$ cat src/rtl/tow_pkg.sv
// Shared types and helpers for the tug-of-war rope core.
package tow_pkg;

  typedef enum logic [1:0] {
    ARMED = 2'd0,
    HOLD  = 2'd1,
    WIN   = 2'd2
  } tow_state_e;

  localparam int WINS_W = 4;

  function automatic int center(input int n);
    return (n - 1) / 2;
  endfunction

endpackage

$ cat src/rtl/tow_flasher.sv
// Win-state LED flasher: blinks the rope marker while the game is won.
// Only compiled when TOW_WIN_FLASH_EN is defined.
`ifdef TOW_WIN_FLASH_EN
module tow_flasher #(
  parameter int N_POS   = 9,
  parameter int FLASH_W = 4
) (
  input  logic             clk,
  input  logic             rst,
  input  logic             win_entry_i,
  input  logic             in_win_i,
  input  logic [N_POS-1:0] leds_i,
  output logic [N_POS-1:0] leds_o
);

  logic [FLASH_W-1:0] cnt_q;

  always_ff @(posedge clk) begin
    if (rst || win_entry_i) begin
      cnt_q <= '0;
    end else if (in_win_i) begin
      cnt_q <= cnt_q + 1'b1;
    end
  end

  // MSB splits the counter period into equal on and off halves.
  assign leds_o = (in_win_i && cnt_q[FLASH_W-1]) ? '0 : leds_i;

endmodule
`endif

$ cat src/rtl/tow_rope_fsm.sv
// Tug-of-war rope core: moves a one-hot marker on latch-stage decisions,
// re-arms the latch via clear, detects wins. Optional TOW_WIN_FLASH_EN blinks the win LED.
module tow_rope_fsm
  import tow_pkg::*;
#(
  parameter int N_POS    = 9,
  parameter int COOLDOWN = 16,
  parameter int FLASH_W  = 4
) (
  input  logic              clk,
  input  logic              rst,
  input  logic              push,
  input  logic              tie,
  input  logic              right,
  input  logic              pb_l,
  input  logic              pb_r,
  input  logic              new_game,
  output logic              clear,
  output logic [N_POS-1:0]  leds,
  output logic              game_over,
  output logic              winner_right,
  output logic [WINS_W-1:0] wins_l,
  output logic [WINS_W-1:0] wins_r,
  output logic [1:0]        dbg_state
);

  localparam int POS_W = $clog2(N_POS);
  localparam int CD_W  = $clog2(COOLDOWN + 1);
  localparam logic [POS_W-1:0] POS_C   = POS_W'(center(N_POS));
  localparam logic [POS_W-1:0] POS_MAX = POS_W'(N_POS - 1);
  localparam logic [CD_W-1:0]  CD_INIT = CD_W'(COOLDOWN - 1);

  if (N_POS < 5 || (N_POS % 2) == 0 || COOLDOWN < 1 || FLASH_W < 1) begin : g_bad_param
    $error("tow_rope_fsm: illegal parameter combination");
  end

  function automatic logic [N_POS-1:0] marker(input logic [POS_W-1:0] p);
    return N_POS'(1) << p;
  endfunction

  tow_state_e        state_q;
  logic [POS_W-1:0]  pos_q, pos_d;
  logic [CD_W-1:0]   cd_q;
  logic              clear_q, go_q, wr_q;
  logic [WINS_W-1:0] wins_l_q, wins_r_q;
  logic [N_POS-1:0]  leds_q;
  logic              at_end, win_entry;

  always_comb begin
    pos_d = pos_q;
    if (!tie) begin
      pos_d = right ? pos_q + 1'b1 : pos_q - 1'b1;
    end
  end

  assign at_end    = (pos_d == '0) || (pos_d == POS_MAX);
  assign win_entry = (state_q == ARMED) && push && at_end;

  always_ff @(posedge clk) begin
    if (rst) begin
      state_q  <= HOLD;
      pos_q    <= POS_C;
      leds_q   <= marker(POS_C);
      cd_q     <= CD_INIT;
      clear_q  <= 1'b1;
      go_q     <= 1'b0;
      wr_q     <= 1'b0;
      wins_l_q <= '0;
      wins_r_q <= '0;
    end else begin
      case (state_q)
        ARMED: begin
          // push takes priority; new_game is meaningless outside WIN
          if (push) begin
            pos_q   <= pos_d;
            leds_q  <= marker(pos_d);
            cd_q    <= CD_INIT;
            clear_q <= 1'b1;
            if (at_end) begin
              state_q <= WIN;
              go_q    <= 1'b1;
              wr_q    <= (pos_d == POS_MAX);
              if (pos_d == POS_MAX) begin
                if (!(&wins_r_q)) wins_r_q <= wins_r_q + 1'b1;
              end else begin
                if (!(&wins_l_q)) wins_l_q <= wins_l_q + 1'b1;
              end
            end else begin
              state_q <= HOLD;
            end
          end
        end
        HOLD: begin
          if (cd_q != '0) begin
            cd_q <= cd_q - 1'b1;
          end else if (!pb_l && !pb_r) begin
            state_q <= ARMED;
            clear_q <= 1'b0;
          end
        end
        WIN: begin
          if (new_game) begin
            state_q <= HOLD;
            pos_q   <= POS_C;
            leds_q  <= marker(POS_C);
            cd_q    <= CD_INIT;
            go_q    <= 1'b0;
          end
        end
        default: begin
          state_q <= HOLD;
          clear_q <= 1'b1;
        end
      endcase
    end
  end

`ifdef TOW_WIN_FLASH_EN
  tow_flasher #(
    .N_POS   (N_POS),
    .FLASH_W (FLASH_W)
  ) u_flasher (
    .clk         (clk),
    .rst         (rst),
    .win_entry_i (win_entry),
    .in_win_i    (state_q == WIN),
    .leds_i      (leds_q),
    .leds_o      (leds)
  );
`else
  logic unused_win_entry;
  assign unused_win_entry = win_entry;
  assign leds = leds_q;
`endif

  assign clear        = clear_q;
  assign game_over    = go_q;
  assign winner_right = wr_q;
  assign wins_l       = wins_l_q;
  assign wins_r       = wins_r_q;
  assign dbg_state    = state_q;

endmodule
$ cat config.mk
export PLATFORM = asap7
export DESIGN_NAME = tow_rope_fsm
export DESIGN_NICKNAME = d
export VERILOG_FILES = /design/src/rtl/tow_pkg.sv /design/src/rtl/tow_flasher.sv /design/src/rtl/tow_rope_fsm.sv
export SDC_FILE = /design/constraint.sdc
export NUM_CORES = 1
export LEC_CHECK = 0
export ABC_AREA = 0
export ABC_CLOCK_PERIOD_IN_PS = 570
export BUFFER_PORTS_ARGS = -buffer_cell BUFx2_ASAP7_75t_R
export CORE_MARGIN = 1.2
export CORE_UTILIZATION = 40
export CORNER = WC
export CTS_CLUSTER_DIAMETER = 8
export CTS_CLUSTER_SIZE = 12
export DETAILED_ROUTE_END_ITERATION = 16
export GPL_TIMING_DRIVEN = 0
export PLACE_DENSITY_LB_ADDON = 0.08
export SLEW_MARGIN = 0
export SYNTH_ARGS = -nofsm -noshare
export SYNTH_HDL_FRONTEND = slang
export SYNTH_SLANG_ARGS = --single-unit
$ cat constraint.sdc
# times in ps, capacitances in fF
create_clock -name clk -period 570 [get_ports clk]
set_input_delay 57 -clock clk [delete_from_list [all_inputs] [get_ports clk]]
set_output_delay 57 -clock clk [all_outputs]
set_load 2 [all_outputs]
# == Yosys cells after proc, flatten, opt, wreduce, memory -nomap -nowiden ==
# Cells that the tools add are included.
# classes
addsub,5
n_eq_ne,9
shifts,1
mux,26
n_bitwise,4
n_reduce_logical,19
# ops
cell,n
AND reduction 4 bit,6
two-way mux 9 bit,2
case mux 9 bit (2 select lines),1
two-way mux 4 bit,4
two-way mux 5 bit,3
case mux 5 bit (3 select lines),1
adder 4 x 1 -> 4 bit (second input constant),3
!= test 2 bit (second input constant),6
two-way mux 2 bit,5
AND reduction 5 bit,2
<< shifter 1 x 4 -> 9 bit (first input constant),1
case mux 4 bit (2 select lines),1
two-way mux 1 bit,6
case mux 2 bit (3 select lines),1
AND reduction 3 bit,2
nonzero test 5 bit,1
subtractor 5 x 1 -> 5 bit (second input constant),1
== test 4 bit (second input constant),1
logical NOT 4 bit,1
inverter 1 bit,4
subtractor 4 x 1 -> 4 bit (second input constant),1
case mux 1 bit (3 select lines),1
nonzero test 3 bit,1
== test 2 x 1 -> 1 bit (second input constant),1
other kinds (7),8
# word_totals
register_bits,31
in_bits,8
output_inout_bits,22
word_cells,73

# == Depth between registers and ports, before layout ==
# Gate-level depths: netlist (run 1).
# depth
depth_word,8
depth_mapped,9
depth_no_buf,8

# == Worst setup path before layout (run 1) ==
# No wires, ideal clock.
# synth_path
path_kind,reg2reg
start,register pos_q[0]
end,register wins_r_q[1] (netlist: wins_r[1])
setup_time_ps,27.6
arrival_ps,461.4
required_time_ps,542.4
setup_slack_ps,81.0
stages_incl_launch_ff,10
cell_sequence,DFFHQNx1 INVx3 FAx1 XNOR2x2 OA21x2 OA21x2 AND2x4 NAND2x1 OA211x2 BUFx2
# synth_between
elab_chain_cells,6
elab_cells_between_ends,8
classes_between,add/sub: 2; eq/ne: 1; mux: 2; reduce/logical: 3
# synth_lines
element,line_no,source
"start, declared",tow_rope_fsm.sv:42,"logic [POS_W-1:0] pos_q, pos_d;"
"start signal, assigned",tow_rope_fsm.sv:75,pos_q <= pos_d;
subtractor 4 x 1 -> 4 bit / adder 4 x 1 -> 4 bit (equally long branches),tow_rope_fsm.sv:52,pos_d = right ? pos_q + 1'b1 : pos_q - 1'b1;
two-way mux 4 bit,tow_rope_fsm.sv:52,
two-way mux 4 bit *,tow_rope_fsm.sv:51,if (!tie) begin
== test 4 bit / logical NOT 4 bit (equally long branches),"tow_rope_fsm.sv:56, tow_rope_fsm.sv:83",
logical OR 1 bit,tow_rope_fsm.sv:56,assign at_end = (pos_d == '0) || (pos_d == POS_MAX);
AND reduction 5 bit (no source line) *,--,
"end signal, assigned",tow_rope_fsm.sv:84,if (!(&wins_r_q)) wins_r_q <= wins_r_q + 1'b1;
"end, declared",tow_rope_fsm.sv:45,"logic [WINS_W-1:0] wins_l_q, wins_r_q;"
# Mark *: on every way between the ends. The rest lies on a longest branch, timed or not.
# A chain may end at the register's enable or synchronous reset.

# == Worst setup path in the final report (run 1) ==
# Same ends and word-level chain as after synthesis.

==> out/results.ini, run 1 <==
[clock_tree]
numClockSinks=31
clockBufferDepth=2
post_cts_resized=0
cts_hold_buf=0
htree_num_levels=2
cts_tree=built
cts_buffers=5
cts_setup_buffers=0
clock_latency_ps=77
path_clk_slew_ps=50
root_buffer=BUFx2

[sta]
finalSetupViolCount=0
skew_ps=7.66
slew-limit-headroom=0.648
tns_ps=0
period_needed_ps=528
final_hold_viol_count=0
fin_crit_sh=0.926
rsz0062_at_grt=false
fin_hold_ws_ps=11.8
worst_pin_slew_ps=113
setup_ws_ps=42.2
fmax_ghz=1.89
drv_slew=0

[synth]
synth_area_leaders=DFFHQNx1, OA21x2, INVx1, AO21x1, AOI21x1
yosys-top-cells-count=DFFHQNx1, INVx1, AO21x1, OA21x2
synthDistinctLibCells=32
synthesis.area_um2=24.8
synth_warnings=1
synth.net_count=208
netlist.area_leader.share=0.364
syn_inst=199
synth_seq_cells=31
synth_most_common_cell=DFFHQNx1
yosys_most_used_dff=DFFHQNx1
ys_seq_area_frac=0.364
avgSynthCellArea_um2=0.125
async_flop_share=0
yosys.area.top_type=DFFHQNx1

[final_layout]
num_antenna_cells=0
fill_cells=347
drive_above_1_share=0.370
utilization=0.495
seq_area_um2=9.04
fin_area_um2=29.3
area_delta_synth_final_pct=17.8
fin_nets=243
multi_input_area_um2=13.4

[route]
viasPerCell=6.07
ant_nets=0
drt_iter0_drc=37
totalWireLength_um=479
wl_m2_um=217
num_vias=1766
wl_per_cell_um=1.65
wl_m3_um=212
wl_m4_um=34
first_pass_iters=3
drcViolationCount=0

[worst_setup_path]
crit_required_ps=627
arrival_ps=585
r2r_start=pos_q[0]
crit_path_max_fanout=10
r2r_end=wins_r[1]
path_class=reg2reg
cp-start-kind=flop
rrSetupSlack_ps=42
end_kind=flop
reg2regPathDepth=9

[global_route]
grt_overflow_total=0
grt_max_degree=11
grt_pass1_wl_um=767
grt_usage=0.0556
grt_pass1_vias=1701

[placement]
placed_cell_area_um2=28.5
pre_cts_ws_ps=51.6
gp_congestion=0.542
port_buffers=28
place_hpwl_um=361

[floorplanning]
die_w_um=10.3
die_h_um=10.3
ios=30
coreArea_um2=59.2
rows=28
start_util=0.420
die-area_um2=106

[power]
powerDensity_mw_per_mm2=3130
p_leak_nw=394
vdd_drop_max_mv=0.770

[min_path]
whs_endpoint=cd_q[4]
min_path_cells=3
hold_class=in2reg
hp-start=rst

[outcome]
outcome=finished, final reports clean

[job]
drv_cap=0

-- layout by cell type, fill, tap and decap left out, drive strengths merged, types with 8 or more instances in the layout --
cell type,netlist,final
AND3,8,8
AO21,13,13
AOI21,8,8
BUF,11,46
DFFHQN,31,31
INV,34,35
NAND2,10,10
NOR2,9,9
OA21,13,13
OR3,9,9
OR4,8,8
-- how the worst max path moves through the flow --
stage,from,cells after the start,to
finish,pos_q[0],9,wins_r[1]
global route,pos_q[0],9,wins_r[1]
CTS,pos_q[0],9,wins_r[1]
detailed placement,pos_q[0],9,wins_r[1]
global placement,pos_q[0],9,wins_r[1]
floorplan,pos_q[0],9,wins_r[1]
-- worst max-delay path, cell delays in order (launching register included) --
cell,delay [ps]
DFFHQNx1,119
INVx3,33
FAx1,43
XNOR2x2,67
OA21x2,43
OA21x2,47
AND2x4,43
NAND2x1,36
OA211x2,49
BUFx2,27
-- report_power, final --
group / switching, W / internal [W]
Combinational: 0.00000349 / 0.00000267
Clock: 0.0000180 / 0.0000158
Sequential: 0.000000462 / 0.0000507
Total: 0.0000220 / 0.0000692
-- layout make-up --
cell class | count | share of cell area
inverters | 34 | 0.0538
multi-input cells | 123 | 0.458
plain buffers | 11 | 0.0279
clock buffers | 7 | 0.0234
repair buffers | 28 | 0.0697
clock inverters | 1 | 0.00249
well taps | 56 | 0.0558
flip-flops and latches | 31 | 0.309
-- sequential cells by signal (all words and copies together), names as in the netlist --
signal / count
clear: 1
winner_right: 1
dbg_state: 2
wins_l: 4
wins_r: 4
pos_q: 4
leds: 9
game_over: 1
cd_q: 5
-- per-stage QoR --
| step | power [W] | instances |
|---|---|---|
| 6_report | 0.0000915 | 291 |
| 2_1_floorplan | 0.0000584 | 199 |
| 4_1_cts | 0.0000919 | 291 |
| 5_1_grt | 0.0000944 | 291 |
| 3_3_place_gp | 0.0000599 | 283 |
| 3_5_place_dp | 0.0000599 | 283 |
-- layer usage --
| layer | track usage | share of wire |
|---|---|---|
| M2 | 0.122 | 0.45 |
| M3 | 0.106 | 0.44 |
| M4 | 0.0231 | 0.071 |
| M5 | 0.0197 | 0.031 |
| M6 | 0 | 0 |
| M7 | 0 | 0 |
-- kinds of logic (layout without fill, tap and decap cells) --
group | after synthesis | in the layout | synth area share
AO/OA/AOI/OAI | 51 | 51 | 0.244
XOR/XNOR | 6 | 6 | 0.0393
adder cells (fa/ha/maj) | 1 | 1 | 0.00822
buffers and inverters | 45 | 81 | 0.0962
flip-flops | 31 | 31 | 0.364
AND/OR/NAND/NOR | 65 | 65 | 0.249
(Power assumes the default switching activity.)
==> run 2: changes to the inputs <==
--- a/config.mk
+++ b/config.mk
@@ -14,7 +14,7 @@
 export CTS_CLUSTER_DIAMETER = 8
 export CTS_CLUSTER_SIZE = 12
 export DETAILED_ROUTE_END_ITERATION = 16
-export GPL_TIMING_DRIVEN = 0
+export GPL_TIMING_DRIVEN = 1
 export PLACE_DENSITY_LB_ADDON = 0.08
 export SLEW_MARGIN = 0
 export SYNTH_ARGS = -nofsm -noshare
==> run 2 against run 1 <==
  * Highest routed layer unchanged
  * Largest power group unchanged
  * Register-to-register slack improved by 36 ps
  * Largest cell class unchanged
  * Clock skew fell by 0.83 ps
  * Clock power fell by 11%
  * Flip-flop and latch count did not move
  * Worst setup slack improved by 36 ps
==> out/results.ini, run 2 (synthesis results as in run 1) <==
[floorplanning]
ios=30
die_w_um=10.3
rows=28
start_util=0.420
die-area_um2=106
die_h_um=10.3
coreArea_um2=59.2

[global_route]
grt_max_degree=24
grt_pass1_vias=1720
grt_pass1_wl_um=790
grt_usage=0.0571
grt_overflow_total=0

[power]
powerDensity_mw_per_mm2=3070
internal-power_w=0.0000664
p_leak_nw=376
combPwrFrac=0.070
switching_share=0.238
p_clk_frac=0.345
vdd_drop_max_mv=0.844
seqPwrFrac=0.585
switchingPower_w=0.0000209

[clock_tree]
post_cts_resized=0
clock_latency_ps=75
cts_hold_buf=0
cts_buffers=5
cts_tree=built
cts_setup_buffers=0
htree_num_levels=2
root_buffer=BUFx2
clockBufferDepth=2
path_clk_slew_ps=47
numClockSinks=31

[final_layout]
area_delta_synth_final_pct=14.8
largest_reg_flops=9
layout.cells.most_common_list=BUFx2, DFFHQNx1, INVx1
num_antenna_cells=0
fin_nets=234
final_cells=282
drive_above_1_share=0.345
fill_cells=337
fin_area_um2=28.5
final_common_cell=BUFx2

[sta]
slew-limit-headroom=0.447
rsz0062_at_grt=false
finalSetupViolCount=0
tns_ps=0
drv_slew=0
worst_pin_slew_ps=177
fmax_ghz=2.03
fin_hold_ws_ps=46.5
fin_crit_sh=0.863
period_needed_ps=492
final_hold_viol_count=0
skew_ps=6.83

[worst_setup_path]
crit_buf_inv=1
crit_path_max_fanout=10
crit_family=compound AO/OA/AOI/OAI gates
cpPeakStageDelay_ps=114
crit_slowest_cell=DFFHQNx1
crit_required_ps=629
path_cells=INVx3 -> FAx1 -> XNOR2x2 -> OA21x2 -> OA21x2 -> AND2x4 -> NAND2x1 -> OA211x2
crit_top_cell=OA21x2
arrival_ps=551
cp-start-kind=flop
end_kind=flop
path_class=reg2reg

[min_path]
hold_class=in2reg

[route]
drcViolationCount=0
drt_iter0_drc=25
viasPerCell=6.38
wl_per_cell_um=1.71
num_vias=1798
first_pass_iters=3
totalWireLength_um=481
ant_nets=0

[placement]
gp_congestion=0.532
placed_cell_area_um2=27.8
port_buffers=29
place_hpwl_um=355
dpl.cell_count=274

[job]
drv_cap=0

[outcome]
outcome=finished, final reports clean

run 2: changes by cell type in the layout (fill, tap and decap cells not counted), sizes merged:
cell  before  now
BUF       46   38
INV       35   34
run 2: power groups by stage:
stage | Sequential [W] | Combinational [W] | Clock [W]
final | 0.0000513 | 0.00000612 | 0.0000302
after global routing | 0.0000513 | 0.00000639 | 0.0000325
after CTS | 0.0000512 | 0.00000608 | 0.0000310
after detailed placement | 0.0000534 | 0.00000606 | 0
after global placement | 0.0000534 | 0.00000600 | 0
after floorplan | 0.0000534 | 0.00000501 | 0
run 2: layout make-up:
| type | count | area (µm²) | area share |
|---|---|---|---|
| timing repair buffer | 30 | 2.19 | 0.0767 |
| clock buffer | 8 | 0.671 | 0.0235 |
| multi-input combinational | 123 | 13.4 | 0.470 |
| sequential | 31 | 9.04 | 0.317 |
| tap | 56 | 1.63 | 0.0573 |
| inverter | 34 | 1.57 | 0.0552 |
run 2: path summary, 6_finish.rpt:
kind,startpoint,endpoint,slack (ps),cells past startpoint
min,new_game,dbg_state[1],46,4
min reg2reg,cd_q[4],cd_q[4],94,2
max,pos_q[0],wins_r[1],78,8
max reg2reg,pos_q[0],wins_r[1],78,8
run 2: worst register-to-register path: stages, from the launching register on:
cell	delay, ps
DFFHQNx1	114
INVx3	32
FAx1	43
XNOR2x2	67
OA21x2	43
OA21x2	46
AND2x4	42
NAND2x1	37
OA211x2	53
run 2: layer usage:
metal	wire, µm	part of all wire	track usage
M2	206	0.43	0.129
M3	226	0.47	0.107
M4	32	0.067	0.0231
M5	15	0.031	0.0197
M6	0	0	0
M7	0	0	0
run 2: per-stage QoR:
stage	setup slack (ps)	power, W	util
after floorplan	81.0	0.0000584	-
final	78.3	0.0000876	0.482
after global placement	87.3	0.0000594	0.470
after detailed placement	78.3	0.0000595	0.470
after CTS	80.0	0.0000883	0.482
after global routing	63.5	0.0000902	0.482
==> run 3: changes to the inputs <==
--- a/config.mk
+++ b/config.mk
@@ -8,6 +8,7 @@
 export ABC_AREA = 0
 export ABC_CLOCK_PERIOD_IN_PS = 570
 export BUFFER_PORTS_ARGS = -buffer_cell BUFx2_ASAP7_75t_R
+export CORE_ASPECT_RATIO = 0.7
 export CORE_MARGIN = 1.2
 export CORE_UTILIZATION = 40
 export CORNER = WC
==> run 3 against run 2 <==
  * Hold slack gained 0.81 ps
  * Wire length decreased by 0.62%
  * Fmax is 0.25% lower
  * Via count rose by 1.2%
  * First-iteration DRC count increased by 20%
  * Final area shrank 1.0%
  * Core utilization grew 0.48 points
  * Clock-buffer cell count unchanged
  * Worst setup slack got worse by 1.2 ps
  * Register-to-register slack about the same
==> out/results.ini, run 3 (synthesis results as in run 1) <==
[outcome]
outcome=finished, final reports clean

[sta]
drv_slew=0
tns_ps=0
fin_hold_ws_ps=47.3
finalSetupViolCount=0
period_needed_ps=493
final_hold_viol_count=0
fin_crit_sh=0.865
fmax_ghz=2.03
worst_pin_slew_ps=173
slew-limit-headroom=0.459
skew_ps=6.51
rsz0062_at_grt=false

[final_layout]
final_common_cell=BUFx2
fin_nets=234
largest_reg_flops=9
num_antenna_cells=0
final_cells=272
layout.cells.most_common_list=BUFx2, DFFHQNx1, INVx1
drive_above_1_share=0.345
area_delta_synth_final_pct=13.6

[route]
viasPerCell=6.69
first_pass_iters=3
totalWireLength_um=478
ant_nets=0
wl_m4_um=44
num_vias=1819
wl_m3_um=209
wl_per_cell_um=1.76
wl_m2_um=210
drcViolationCount=0
drt_iter0_drc=30

[global_route]
grt_max_degree=24
grt_overflow_total=0
grt_pass1_vias=1719
grt_usage=0.0574
grt_pass1_wl_um=772

[clock_tree]
cts_setup_buffers=0
htree_num_levels=2
cts_hold_buf=0
post_cts_resized=0
numClockSinks=31
clock_latency_ps=75
cts_buffers=5
path_clk_slew_ps=45
cts_tree=built
root_buffer=BUFx2
clockBufferDepth=2

[floorplanning]
coreArea_um2=58.0
die-area_um2=106
ios=30
die_w_um=11.8
rows=23
die_h_um=8.99
start_util=0.428

[placement]
port_buffers=29
gp_congestion=0.536
dpl.cell_count=264
place_hpwl_um=365

[worst_setup_path]
path_class=reg2reg
arrival_ps=545
crit_path_max_fanout=5
cp-start-kind=flop
crit_required_ps=623
end_kind=flop

[power]
powerDensity_mw_per_mm2=3100
finalPower_w=0.0000876
p_leak_nw=376
vdd_drop_max_mv=1.25

[job]
drv_cap=0

[min_path]
hold_class=in2reg

==> run 3: cell counts in the layout (fill, tap and decap cells not counted) <==
Identical to the previous run, type by type.
==> run 3: through the flow <==
stage / utilization / cell area, µm² / worst slack [ps]
finish: 0.487 / 28.2 / 77.1
global route: 0.487 / 28.2 / 58.2
CTS: 0.487 / 28.2 / 75.2
detailed placement: 0.475 / 27.6 / 80.4
global placement: 0.475 / 27.6 / 86.8
floorplan: - / 24.8 / 81.0
==> run 3: final cells by class <==
type | count | area (µm²)
Fill cell | 310 | 29.8
Multi-Input combinational cell | 123 | 13.4
Sequential cell | 31 | 9.04
Timing Repair Buffer | 30 | 2.19
Inverter | 34 | 1.57
Tap cell | 46 | 1.34
Clock buffer | 8 | 0.671
==> run 3: per-layer routing <==
metal  global-route usage  share of wire  up-vias
M7                      0              0        -
M5                 0.0162          0.029        0
M4                 0.0253          0.092       22
M6                      0              0        0
M2                  0.134           0.44      985
M1                      -              -      727
M3                  0.106           0.44       85
==> run 3: final timing paths <==
kind                            slack [ps]           end      start  cells past startpoint
worst max-delay path                    77     wins_l[1]   pos_q[0]                      7
worst min-delay path                    47  dbg_state[1]   new_game                      4
worst max register to register          77     wins_l[1]   pos_q[0]                      7
worst min register to register          91     wins_l[3]  wins_l[3]                      1
==> run 3: critical path, cell delays in order (launching register included) <==
cell      delay [ps]
DFFHQNx1         114
INVx3             33
FAx1             104
AO31x2            52
OA21x2            42
NAND2x1           28
OR5x1             82
OAI21x1           16
==> run 3: power by group <==
part | total [W] | leakage (nW) | internal [W] | switching [W]
clock | 0.0000302 | 9.43 | 0.0000133 | 0.0000169
sequential | 0.0000513 | 84.1 | 0.0000507 | 0.000000480
combinational | 0.00000611 | 282 | 0.00000240 | 0.00000343
total | 0.0000876 | 376 | 0.0000664 | 0.0000208
